[src/rtl/cpu_step_controller_if.sv]
// Board-side bundle for the CPU step controller.
// Contract: the core advances exactly one instruction per clk cycle in which
// cpu_en is high; all inputs are sampled on the rising clk edge; outputs are
// registered (halted/state decode the registered FSM state).
interface cpu_step_controller_if #(
    parameter int PC_WIDTH  = 32,
    parameter int DIV_WIDTH = 8
);
    logic                 CLK_BUTT;
    logic                 run_mode;
    logic [DIV_WIDTH-1:0] div;
    logic                 bp_en;
    logic [PC_WIDTH-1:0]  bp_addr;
    logic [PC_WIDTH-1:0]  pc;
    logic                 halt_clr;
    logic                 cpu_en;
    logic                 halted;
    logic [15:0]          step_count;
    logic [1:0]           state;

    // Board / core side: drives controls and PC, observes the enable.
    modport master (
        output CLK_BUTT, run_mode, div, bp_en, bp_addr, pc, halt_clr,
        input  cpu_en, halted, step_count, state
    );

    // Controller side.
    modport slave (
        input  CLK_BUTT, run_mode, div, bp_en, bp_addr, pc, halt_clr,
        output cpu_en, halted, step_count, state
    );
endinterface

[src/rtl/cpu_step_controller.sv]
// Generates the RISC-V core clock-enable: single-step from a debounced push
// button, or free-run at one instruction every div+1 cycles with a PC
// breakpoint that parks the sequencer in HALT.
module cpu_step_controller #(
    parameter int DEBOUNCE_CYCLES = 4,
    parameter int PC_WIDTH        = 32,
    parameter int DIV_WIDTH       = 8
) (
    input  logic                   clk,
    input  logic                   reset,
    cpu_step_controller_if.slave   bus
);

    typedef enum logic [1:0] {
        ST_IDLE = 2'd0,
        ST_RUN  = 2'd1,
        ST_HALT = 2'd2
    } state_e;

    // Counter compares against limit-1 so a limit of 1 toggles on the first differing edge.
    localparam logic [7:0] DB_LAST = 8'(DEBOUNCE_CYCLES - 1);

    // Button path
    logic       sync1_q, sync1_d;
    logic       sync2_q, sync2_d;
    logic       db_level_q, db_level_d;
    logic       db_prev_q, db_prev_d;
    logic [7:0] db_cnt_q, db_cnt_d;
    logic       btn_rise;

    // Sequencer
    state_e               state_q, state_d;
    logic                 cpu_en_q, cpu_en_d;
    logic [DIV_WIDTH-1:0] presc_q, presc_d;
    logic                 skip_q, skip_d;
    logic [15:0]          step_count_q, step_count_d;
    logic                 tick_due;
    logic                 bp_hit;

    // Synchroniser, debounce counter and rising-edge detect of the debounced level.
    always_comb begin
        sync1_d    = bus.CLK_BUTT;
        sync2_d    = sync1_q;
        db_level_d = db_level_q;
        db_cnt_d   = '0;
        db_prev_d  = db_level_q;
        if (sync2_q != db_level_q) begin
            if (db_cnt_q == DB_LAST) begin
                db_level_d = sync2_q;
                db_cnt_d   = '0;
            end else begin
                db_cnt_d = db_cnt_q + 8'd1;
            end
        end
        btn_rise = db_level_q & ~db_prev_q;
    end

    // Next-state, enable, prescaler, skip flag and step counter.
    always_comb begin
        state_d      = state_q;
        cpu_en_d     = 1'b0;
        presc_d      = presc_q;
        skip_d       = skip_q;
        step_count_d = step_count_q;
        tick_due     = (presc_q == '0);
        bp_hit       = bus.bp_en && (bus.pc == bus.bp_addr) && !skip_q;

        case (state_q)
            ST_IDLE: begin
                if (bus.run_mode) begin
                    state_d = ST_RUN;
                    presc_d = bus.div;
                end else if (btn_rise) begin
                    cpu_en_d = 1'b1;
                end
            end
            ST_RUN: begin
                if (tick_due) begin
                    presc_d = bus.div;
                    // A breakpoint on a due tick outranks leaving free-run.
                    if (bp_hit) begin
                        state_d = ST_HALT;
                    end else if (!bus.run_mode) begin
                        state_d = ST_IDLE;
                    end else begin
                        cpu_en_d = 1'b1;
                        skip_d   = 1'b0;
                    end
                end else begin
                    presc_d = presc_q - 1'b1;
                    if (!bus.run_mode) begin
                        state_d = ST_IDLE;
                    end
                end
            end
            ST_HALT: begin
                if (bus.halt_clr) begin
                    state_d = ST_IDLE;
                    skip_d  = 1'b1;
                end
            end
            default: begin
                state_d = ST_IDLE;
            end
        endcase

        if (cpu_en_d) begin
            step_count_d = step_count_q + 16'd1;
        end
    end

    // State registers with synchronous active-low reset.
    always_ff @(posedge clk) begin
        if (!reset) begin
            sync1_q      <= 1'b0;
            sync2_q      <= 1'b0;
            db_level_q   <= 1'b0;
            db_prev_q    <= 1'b0;
            db_cnt_q     <= '0;
            state_q      <= ST_IDLE;
            cpu_en_q     <= 1'b0;
            presc_q      <= '0;
            skip_q       <= 1'b0;
            step_count_q <= '0;
        end else begin
            sync1_q      <= sync1_d;
            sync2_q      <= sync2_d;
            db_level_q   <= db_level_d;
            db_prev_q    <= db_prev_d;
            db_cnt_q     <= db_cnt_d;
            state_q      <= state_d;
            cpu_en_q     <= cpu_en_d;
            presc_q      <= presc_d;
            skip_q       <= skip_d;
            step_count_q <= step_count_d;
        end
    end

    assign bus.cpu_en     = cpu_en_q;
    assign bus.halted     = (state_q == ST_HALT);
    assign bus.step_count = step_count_q;
    assign bus.state      = state_q;

endmodule

[src/flat_wrapper.sv]
// flat-port wrapper written by rule: the top's interface ports become plain ports
module cpu_step_controller_flat 
#(
    parameter int DEBOUNCE_CYCLES = 4,
    parameter int PC_WIDTH        = 32,
    parameter int DIV_WIDTH       = 8
)
  (clk, reset, bus_CLK_BUTT, bus_run_mode, bus_div, bus_bp_en, bus_bp_addr, bus_pc, bus_halt_clr, bus_cpu_en, bus_halted, bus_step_count, bus_state);
  cpu_step_controller_if #(.PC_WIDTH(PC_WIDTH), .DIV_WIDTH(DIV_WIDTH)) bus_i ();
  input  logic clk;
  input  logic reset;
  input wire logic [$bits(bus_i.CLK_BUTT)-1:0] bus_CLK_BUTT;
  input wire logic [$bits(bus_i.run_mode)-1:0] bus_run_mode;
  input wire logic [$bits(bus_i.div)-1:0] bus_div;
  input wire logic [$bits(bus_i.bp_en)-1:0] bus_bp_en;
  input wire logic [$bits(bus_i.bp_addr)-1:0] bus_bp_addr;
  input wire logic [$bits(bus_i.pc)-1:0] bus_pc;
  input wire logic [$bits(bus_i.halt_clr)-1:0] bus_halt_clr;
  output wire logic [$bits(bus_i.cpu_en)-1:0] bus_cpu_en;
  output wire logic [$bits(bus_i.halted)-1:0] bus_halted;
  output wire logic [$bits(bus_i.step_count)-1:0] bus_step_count;
  output wire logic [$bits(bus_i.state)-1:0] bus_state;
  assign bus_i.CLK_BUTT = bus_CLK_BUTT;
  assign bus_i.run_mode = bus_run_mode;
  assign bus_i.div = bus_div;
  assign bus_i.bp_en = bus_bp_en;
  assign bus_i.bp_addr = bus_bp_addr;
  assign bus_i.pc = bus_pc;
  assign bus_i.halt_clr = bus_halt_clr;
  assign bus_cpu_en = bus_i.cpu_en;
  assign bus_halted = bus_i.halted;
  assign bus_step_count = bus_i.step_count;
  assign bus_state = bus_i.state;
  cpu_step_controller #(.DEBOUNCE_CYCLES(DEBOUNCE_CYCLES), .PC_WIDTH(PC_WIDTH), .DIV_WIDTH(DIV_WIDTH)) u_core (.clk(clk), .reset(reset), .bus(bus_i));
endmodule
[config.mk]
export PLATFORM = asap7
export DESIGN_NAME = cpu_step_controller_flat
export DESIGN_NICKNAME = d
export VERILOG_FILES = /design/src/rtl/cpu_step_controller_if.sv /design/src/rtl/cpu_step_controller.sv /design/src/flat_wrapper.sv
export SDC_FILE = /design/constraint.sdc
export NUM_CORES = 1
export LEC_CHECK = 0
export BUFFER_PORTS_ARGS = -buffer_cell BUFx2_ASAP7_75t_R
export CORE_UTILIZATION = 40
export CORNER = WC
export DETAILED_ROUTE_END_ITERATION = 8
export PLACE_DENSITY = 0.65
export SLEW_MARGIN = 20
export SYNTH_ARGS = -nofsm -noshare
export SYNTH_HDL_FRONTEND = slang
export SYNTH_SLANG_ARGS = --single-unit
[constraint.sdc]
# times in ps, capacitances in fF
create_clock -name clk -period 700 [get_ports clk]
set_input_delay 70 -clock clk [delete_from_list [all_inputs] [get_ports clk]]
set_output_delay 70 -clock clk [all_outputs]
set_load 10 [all_outputs]
==> impl_results.md, run 1 <==
* Status: finished, final reports clean
* Detailed Route WL at 857 µm
* GR Layer Usage M4 at 0.0497
* Sequential area share after synthesis at 0.284
* Final core utilization at 0.496
* Crit Path Category: reg2reg
* Max incr delay on CP at 113 ps
* ANT nets after route at 0
* Initial Util at 0.408
* Net Count, Synth at 428
* # resized after CTS at 0
* Synth cell types at 34
* Crit-path leading delay family: simple AND/OR/NAND/NOR gates
* Post-DP Area at 49.1 µm²
* Total die area at 147 µm²
* Peak supply drop at 0.00137 V
* Io pins at 98
* N_diodes at 0
* Startpoint Class: register
* Post-Route Setup TNS at 0 ps
* Leak pwr at 596 nW
* Cell Chain, Critical Path: AND3x1, AND4x1, AND3x1, AND3x1, OA21x2, OA211x2, OA211x2
* Total number of H-tree levels at 2
* Congestion Overflow GR at 0
* Fmax at 1750 MHz
* Post-CTS Setup Inserts at 0
* Setup Skew at 7.67 ps
* Compound-cell area share of the yosys netlist at 0.282
* Crit-path slowest cell: DFFHQNx1
* Die H at 12.1 µm
* Max-Slew Margin vs Limit at 0.381
* Root buffer cell: BUFx2
* Fin area at 50.1 µm²
* Switch share at 0.254
* Max Slew Vio Count at 0
* Row Count at 37
* CP endpoint kind: register
* Crit path launch: u_core.presc_q[0]
* WL per Instance at 1.67 µm
* Seq pwr share at 0.452
* Maximum root-to-sink buffer count at 2
* P per Cell Area at 2470 mW/mm²
* Worst-path fanout max at 8
* Global route hottest layer: M2
* Largest family of logic cells by synthesized area: compound AO/OA/AOI/OAI gates
* Yosys reg bits at 40
* Post-Syn Area at 41.1 µm²
* Hold Crit Class: in2reg
* Routability cong. at 0.543
* Drt first pass iters at 4
* CTS tree: done
* Xor-xnor portion of the synthesized cell area at 0.0783
* CP Buf/Inv Count at 0
* Clock latency on the worst-skew pair at 80 ps
* Pint at 0.0000916 W
* Worst r2r src: u_core.presc_q[0]
* Final setup fails at 0
* CP Data Arrival Time at 629 ps
* Clock share of power at 0.314
* Register area at 11.7 µm²
* Multi-input logic area at 25.7 µm²
* DPL Wire Length at 712 µm
* Layout Cells excl Fill at 513
* Total Routing Usage GR at 0.0710
* CTS buffer count at 5
* Total Nets Final at 517
* Simple-gate share of the synthesized area at 0.265
* Most common cell on crit path: AND3x1
* Final period util at 0.815
* Residual DRC at 0
* Endpoints failing hold at 0
* Sink Count at 40
* Area growth, synth to finish at 21.7%
* Pwr Total at 0.000124 W
* Layout cell share with drive strength beyond 1 at 0.408
* Global Route M3 Usage at 0.134
* Data required time of the worst path at 758 ps
* Max Cap Viol at 0
* Comb power frac at 0.234
* Hold Path Origin: bus_CLK_BUTT
* Synth warnings at 1
* 1st-iter DRT viols at 82
* I/O Buffers at 97
* Area share of fa/ha/maj cells after synthesis at 0
* First-pass GRT wire length at 1.43 mm
* Core area at 101 µm²
* Hold bufs inserted after CTS at 0
* Mapped Avg Cell Area at 0.118 µm²
* Detailed-route via count at 3348
* Placed cell count at 506
* Switching Power at 0.0000314 W
* Global-route M2 utilization at 0.145
* Die Wd at 12.1 µm
* # fillers at 580
* Clk slew on worst S/H paths at 57 ps
* Period minus WS final at 571 ps
* Largest net degree at the start of global routing at 38
* Mapped Cells at 350
* Vias in the first global route at 3384
* Slew @ Worst Pin at 198 ps
* Unrepaired setup endpoints after global routing: no
* Vias per cell at 6.53
-- synth_stat cells --
master | instances | share of area
OAI22x1 | 9 | 0.032
AO21x2 | 1 | 0.0025
BUFx6f | 2 | 0.0071
AOI22x1 | 1 | 0.0035
INVx1 | 56 | 0.060
OA31x2 | 1 | 0.0053
AND2x2 | 26 | 0.055
AND3x1 | 27 | 0.057
DFFHQNx1 | 40 | 0.28
AND5x1 | 2 | 0.0057
OA211x2 | 10 | 0.028
OR5x2 | 1 | 0.0032
AO221x1 | 5 | 0.018
AO21x1 | 30 | 0.064
NOR2x1 | 11 | 0.023
OR4x1 | 11 | 0.027
BUFx3 | 1 | 0.0021
AO222x2 | 2 | 0.0085
BUFx4f | 1 | 0.0028
OR5x1 | 4 | 0.011
XOR2x2 | 17 | 0.066
OAI21x1 | 8 | 0.023
AOI21x1 | 5 | 0.014
XNOR2x2 | 2 | 0.0078
AND4x1 | 7 | 0.017
XOR2x1 | 1 | 0.0043
AO32x1 | 3 | 0.0085
OA21x2 | 11 | 0.027
AOI211x1 | 3 | 0.013
OR3x1 | 11 | 0.023
BUFx2 | 11 | 0.019
OR2x2 | 4 | 0.0085
NAND2x1 | 15 | 0.032
AO22x1 | 11 | 0.035
-- cell usage in the layout (no fill, tap or decap), drive strengths merged --
cell / n
AND2: 26
AND3: 27
AND4: 7
AND5: 2
AO21: 31
AO22: 11
AO221: 5
AO222: 2
AO32: 3
AOI21: 5
AOI211: 3
AOI22: 1
BUF: 104
DFFHQN: 40
INV: 56
NAND2: 15
NOR2: 11
OA21: 11
OA211: 10
OA31: 1
OAI21: 8
OAI22: 9
OR2: 4
OR3: 11
OR4: 11
OR5: 5
XNOR2: 2
XOR2: 18
-- sequential cells by signal (all words and copies together) (netlist names) --
register,count
u_core.bus.cpu_en,1
u_core.bus.state,2
u_core.bus.step_count,16
u_core.db_cnt_q,8
u_core.db_level_q,1
u_core.db_prev_q,1
u_core.presc_q,8
u_core.skip_q,1
u_core.sync1_q,1
u_core.sync2_q,1
-- power by group through the flow --
stage | Combinational (W) | Sequential (W) | Clock (W)
2_1_floorplan | 0.0000206 | 0.0000580 | 0
4_1_cts | 0.0000290 | 0.0000559 | 0.0000400
3_3_place_gp | 0.0000288 | 0.0000582 | 0
6_report | 0.0000289 | 0.0000559 | 0.0000389
3_5_place_dp | 0.0000289 | 0.0000582 | 0
5_1_grt | 0.0000305 | 0.0000561 | 0.0000414
-- metal layers --
metal,up-vias,routed length (µm)
M7,-,0
M1,1406,-
M2,1708,330
M4,46,114
M6,0,0
M5,0,38
M3,188,374
-- cells by family (layout without fill, tap and decap cells) --
family	after synthesis	in the layout
DFF	40	40
and+or+nand+nor	119	119
buffers and inverters	71	160
xor gates and xnor gates	20	20
AOI/OAI and AO/OA	100	100
-- worst paths after layout --
check | end | slack [ps] | cells after the start
worst max-delay path | u_core.bus.step_count[13] | 129 | 7
worst min-delay path | u_core.sync1_q | 10 | 2
worst max register to register | u_core.bus.step_count[13] | 129 | 7
worst min register to register | u_core.sync2_q | 73 | 1
-- per-stage QoR --
step	hold slack, ps	setup WS (ps)
2_1_floorplan	71.7	151
6_report	10.2	129
3_5_place_dp	74.9	141
4_1_cts	5.18	131
5_1_grt	1.13	114
3_3_place_gp	74.6	151
-- layout make-up --
class / instances / share of cell area
Timing Repair Buffer: 97 / 0.141
Tap cell: 74 / 0.0431
Inverter: 56 / 0.0489
Clock buffer: 7 / 0.0201
Multi-Input combinational cell: 239 / 0.514
Sequential cell: 40 / 0.233
No activity file was read; power rests on OpenSTA's default activity.
==> inputs of run 2 (changes only) <==
==> constraint.sdc (replaced) <==
# times in ps, capacitances in fF
create_clock -name clk -period 560 [get_ports clk]
set_input_delay 56 -clock clk [delete_from_list [all_inputs] [get_ports clk]]
set_output_delay 56 -clock clk [all_outputs]
set_load 10 [all_outputs]
==> impl_results.md, run 2 (synthesized netlist as in run 1, its figures left out) <==
* Total number of H-tree levels at 2
* CP endpoint kind: register
* Final period util at 0.919
* Fin area at 50.5 µm²
* Clk slew on worst S/H paths at 63 ps
* I/O Buffers at 97
* Hold Crit Class: in2reg
* Crit path launch: u_core.presc_q[3]
* CTS tree: done
* CP Data Arrival Time at 572 ps
* Slew @ Worst Pin at 190 ps
* Number of cells on the critical path at 7
* 1st-iter DRT viols at 85
* Die Wd at 12.1 µm
* Max Cap Viol at 0
* Maximum root-to-sink buffer count at 2
* WL per Instance at 1.66 µm
* Clock latency on the worst-skew pair at 82 ps
* Post-Route Setup TNS at 0 ps
* DPL Wire Length at 726 µm
* Crit-path slowest cell: DFFHQNx1
* Post-DP Area at 49.3 µm²
* Max Slew Vio Count at 0
* Routability cong. at 0.547
* N_diodes at 0
* Hold depth at 3
* Final setup fails at 0
* Layout cell share with drive strength beyond 1 at 0.416
* Unrepaired setup endpoints after global routing: no
* Area growth, synth to finish at 22.8%
* Total die area at 147 µm²
* Commonest non-fill, non-tap cell in the layout: BUFx2
* Leak pwr at 604 nW
* Initial Util at 0.408
* P per Cell Area at 3110 mW/mm²
* Largest net degree at the start of global routing at 38
* Reg2reg path depth at 7
* Period minus WS final at 515 ps
* Setup WS post-layout at 45.3 ps
* Vias per cell at 6.47
* Endpoints failing hold at 0
* Sink Count at 40
* Cell Chain, Critical Path: AND3x1, AND4x1, AND3x1, AND3x1, OA21x2, OA211x2, OA211x2
* R2r setup slk at 45 ps
* CTS buffer count at 5
* Total Routing Usage GR at 0.0714
* Io pins at 98
* Detailed-route via count at 3358
* Most frequent cells in the layout: BUFx2 (107), INVx1 (56), DFFHQNx1 (40)
* Die H at 12.1 µm
* Setup Skew at 10.8 ps
* Max-Slew Margin vs Limit at 0.406
* Worst r2r src: u_core.presc_q[3]
* Max incr delay on CP at 111 ps
* Crit-path leading delay family: simple AND/OR/NAND/NOR gates
* Peak supply drop at 0.00183 V
* ANT nets after route at 0
* Root buffer cell: BUFx2
* Post-place setup slack at 33.9 ps
* Core area at 101 µm²
* Detailed Route WL at 861 µm
* Worst setup path endpoint: u_core.bus.step_count[13]
* Reg2reg end: u_core.bus.step_count[13]
* Max reg flops at 16
* Data required time of the worst path at 618 ps
* Residual DRC at 0
* CP Buf/Inv Count at 0
* Total Nets Final at 522
* Status: finished, final reports clean
* Fmax at 1940 MHz
* Drt first pass iters at 2
* Most common cell on crit path: AND3x1
* Worst-path fanout max at 6
* Row Count at 37
* Startpoint Class: register
* Congestion Overflow GR at 0
* Vias in the first global route at 3374
* Crit Path Category: reg2reg
* First-pass GRT wire length at 1.44 mm
* Post-CTS Setup Inserts at 0
-- run 2: power breakdown --
| part | total (W) | internal, W | switching [W] |
|---|---|---|---|
| logic | 0.0000367 | 0.0000201 | 0.0000161 |
| clock network | 0.0000503 | 0.0000277 | 0.0000226 |
| registers | 0.0000699 | 0.0000680 | 0.00000173 |
| total | 0.000157 | 0.000116 | 0.0000405 |
-- run 2: metrics by stage --
step	cells	util	hold WS (ps)	power, W
2_1_floorplan	350	-	60.2	0.0000982
3_3_place_gp	509	0.489	75.7	0.000109
3_5_place_dp	509	0.489	75.1	0.000109
4_1_cts	519	0.501	7.63	0.000158
5_1_grt	519	0.501	1.66	0.000162
6_report	519	0.501	8.99	0.000157
-- run 2: layout make-up --
| class | count | area, µm² |
|---|---|---|
| inverter | 56 | 2.45 |
| timing repair buffer | 102 | 7.44 |
| sequential | 40 | 11.7 |
| fill | 552 | 50.4 |
| tap | 74 | 2.16 |
| multi-input combinational | 239 | 25.7 |
| clock inverter | 1 | 0.0729 |
| clock buffer | 7 | 1.01 |
-- run 2: worst min-delay path by stage --
stage	startpoint	slack [ps]	to
after floorplan	bus_run_mode	60	u_core.bus.state[0]
after global routing	bus_halt_clr	2	u_core.bus.state[1]
after detailed placement	u_core.sync1_q	75	u_core.sync2_q
final	bus_halt_clr	9	u_core.bus.state[1]
after CTS	bus_div[6]	8	u_core.presc_q[6]
after global placement	u_core.sync1_q	76	u_core.sync2_q
-- run 2: routing by layer --
metal / up-vias / GRT usage / wire length, µm
M1: 1416 / - / -
M3: 178 / 0.135 / 377
M2: 1720 / 0.147 / 325
M4: 44 / 0.0489 / 119
M5: 0 / 0.0217 / 38
M6: 0 / 0 / 0
M7: - / 0 / 0
-- run 2: worst min-delay path: stages --
cell    delay [ps]
BUFx2           19
INVx1           11
AO32x1          34
-- run 2: timing repair --
item | in CTS | in global routing
endpoints found under the hold margin | 2 | 0
hold buffers | 2 | 0
resized for setup | 0 | 0
==> inputs of run 3 (changes only) <==
--- a/config.mk
+++ b/config.mk
@@ -5,11 +5,12 @@
 export SDC_FILE = /design/constraint.sdc
 export NUM_CORES = 1
 export LEC_CHECK = 0
+export ABC_CLOCK_PERIOD_IN_PS = 470
 export BUFFER_PORTS_ARGS = -buffer_cell BUFx2_ASAP7_75t_R
 export CORE_UTILIZATION = 40
 export CORNER = WC
 export DETAILED_ROUTE_END_ITERATION = 8
-export PLACE_DENSITY = 0.65
+export PLACE_DENSITY = 0.68
 export SLEW_MARGIN = 20
 export SYNTH_ARGS = -nofsm -noshare
 export SYNTH_HDL_FRONTEND = slang
==> constraint.sdc (replaced) <==
# times in ps, capacitances in fF
create_clock -name clk -period 470 [get_ports clk]
set_input_delay 47 -clock clk [delete_from_list [all_inputs] [get_ports clk]]
set_output_delay 47 -clock clk [all_outputs]
set_load 5 [all_outputs]
==> impl_results.md, run 3 (synthesized netlist as in run 1, its figures left out) <==
* Placed cell count at 526
* I/O Buffers at 97
* CP endpoint kind: register
* Max Cap Viol at 0
* DPL Wire Length at 746 µm
* Detailed-route via count at 3465
* Cell Chain, Critical Path: NAND2x1, AO21x1, OR4x1, OR4x2, OA21x2, OA211x2, OA211x2
* Sink Count at 40
* Clock share of power at 0.359
* Root buffer cell: BUFx2
* Hold Crit Class: in2reg
* CTS buffer count at 5
* Vias per cell at 6.40
* Max reg flops at 16
* Unrepaired setup endpoints after global routing: no
* Io pins at 98
* Core area at 101 µm²
* Data required time of the worst path at 548 ps
* Hold_ws at 7.58 ps
* Status: finished, final reports clean
* Hold depth at 3
* Area growth, synth to finish at 28.5%
* Residual DRC at 0
* Switch share at 0.243
* ANT nets after route at 0
* Die Wd at 12.1 µm
* P per Cell Area at 3810 mW/mm²
* Row Count at 37
* Final period util at 0.968
* Commonest non-fill, non-tap cell in the layout: BUFx2
* CP Buf/Inv Count at 0
* First-pass GRT wire length at 1.50 mm
* Fmax at 2200 MHz
* N_diodes at 0
* Post-Route Setup TNS at 0 ps
* Most frequent cells in the layout: BUFx2 (126), INVx1 (56), DFFHQNx1 (40)
* Final setup fails at 0
* 1st-iter DRT viols at 82
* Endpoints failing hold at 0
* Slew @ Worst Pin at 192 ps
* Clock latency on the worst-skew pair at 83 ps
* Layout Cells excl Fill at 541
* Routability cong. at 0.560
* Detailed Route WL at 904 µm
* CTS tree: done
* Die H at 12.1 µm
* Switching Power at 0.0000489 W
* Total Nets Final at 544
* Most common cell on crit path: OA211x2
* Layout cell share with drive strength beyond 1 at 0.454
* Crit Path Category: reg2reg
* Peak supply drop at 0.00256 V
* WL M4 at 127 µm
* Setup WS post-layout at 15.2 ps
* Number of cells on the critical path at 7
* Post-place setup slack at -38.2 ps
* Pint at 0.000152 W
* Worst-path fanout max at 7
* Drt first pass iters at 4
* Congestion Overflow GR at 0
* CP Data Arrival Time at 533 ps
* Max-Slew Margin vs Limit at 0.400
* Final core utilization at 0.524
* WL per Instance at 1.67 µm
* Maximum root-to-sink buffer count at 2
* M3 WL at 407 µm
* Total Routing Usage GR at 0.0748
* Setup Skew at 10.5 ps
* Total die area at 147 µm²
* Total number of H-tree levels at 2
* Crit-path slowest cell: DFFHQNx1
* Largest net degree at the start of global routing at 38
* Startpoint Class: register
* Seq pwr share at 0.409
* Initial Util at 0.408
* Clk slew on worst S/H paths at 64 ps
* Crit-path leading delay family: compound AO/OA/AOI/OAI gates
* Max incr delay on CP at 97 ps
* Period minus WS final at 455 ps
* Leak pwr at 650 nW
* Reg2reg path depth at 7
* # fillers at 542
* Vias in the first global route at 3510
* Comb power frac at 0.232
* Max Slew Vio Count at 0
* Wl on M2 at 338 µm
run 3: cell types whose count changed in the layout (fill, tap and decap cells not counted), moves of 2 or more:
cell / previous run / this run
AND3x4: 0 / 2
BUFx3: 0 / 2
AND3x1: 27 / 25
BUFx2: 107 / 126
run 3: final timing paths:
path,endpoint,slack (ps),start
worst max-delay path,u_core.bus.step_count[13],15,u_core.skip_q
worst max register to register,u_core.bus.step_count[13],15,u_core.skip_q
worst min-delay path,u_core.sync1_q,8,bus_CLK_BUTT
worst min register to register,u_core.sync2_q,73,u_core.sync1_q
run 3: power by group through the flow:
stage	clock network [W]	registers, W	logic, W
floorplan	0	0.0000863	0.0000304
detailed placement	0	0.0000856	0.0000459
global route	0.0000752	0.0000824	0.0000491
finish	0.0000723	0.0000823	0.0000466
global placement	0	0.0000856	0.0000455
CTS	0.0000729	0.0000823	0.0000464
run 3: worst register-to-register path: stages (launching register included):
cell and delay, ps:
DFFHQNx1 97, NAND2x1 22, AO21x1 35, OR4x1 53
OR4x2 88, OA21x2 51, OA211x2 53, OA211x2 50
run 3: area by class of cell:
type,count,area (µm²),area share
Inverter,56,2.45,0.0464
Clock buffer,8,1.36,0.0257
Tap cell,74,2.16,0.0408
Sequential cell,40,11.7,0.221
Multi-Input combinational cell,240,26.2,0.496
Timing Repair Buffer,123,9.00,0.170
run 3: through the flow:
stage	power (W)	cell area, µm²
6_report	0.000201	52.8
3_5_place_dp	0.000132	50.8
3_3_place_gp	0.000131	50.8
5_1_grt	0.000207	52.8
4_1_cts	0.000202	52.4
2_1_floorplan	0.000117	41.4
run 3: layer usage:
layer	share of wire	global-route usage	vias to the layer above
M1	-	-	1464
M2	0.37	0.152	1758
M3	0.45	0.146	206
M4	0.14	0.0503	37
M5	0.033	0.0186	0
M6	0	0	0
M7	0	0	-
run 3: timing repair:
action | CTS | global route
setup buffers | 0 | 2
endpoints found under the hold margin | 3 | 1
endpoints found under the setup margin | 0 | 10
hold buffers | 3 | 1
resized for setup | 0 | 3
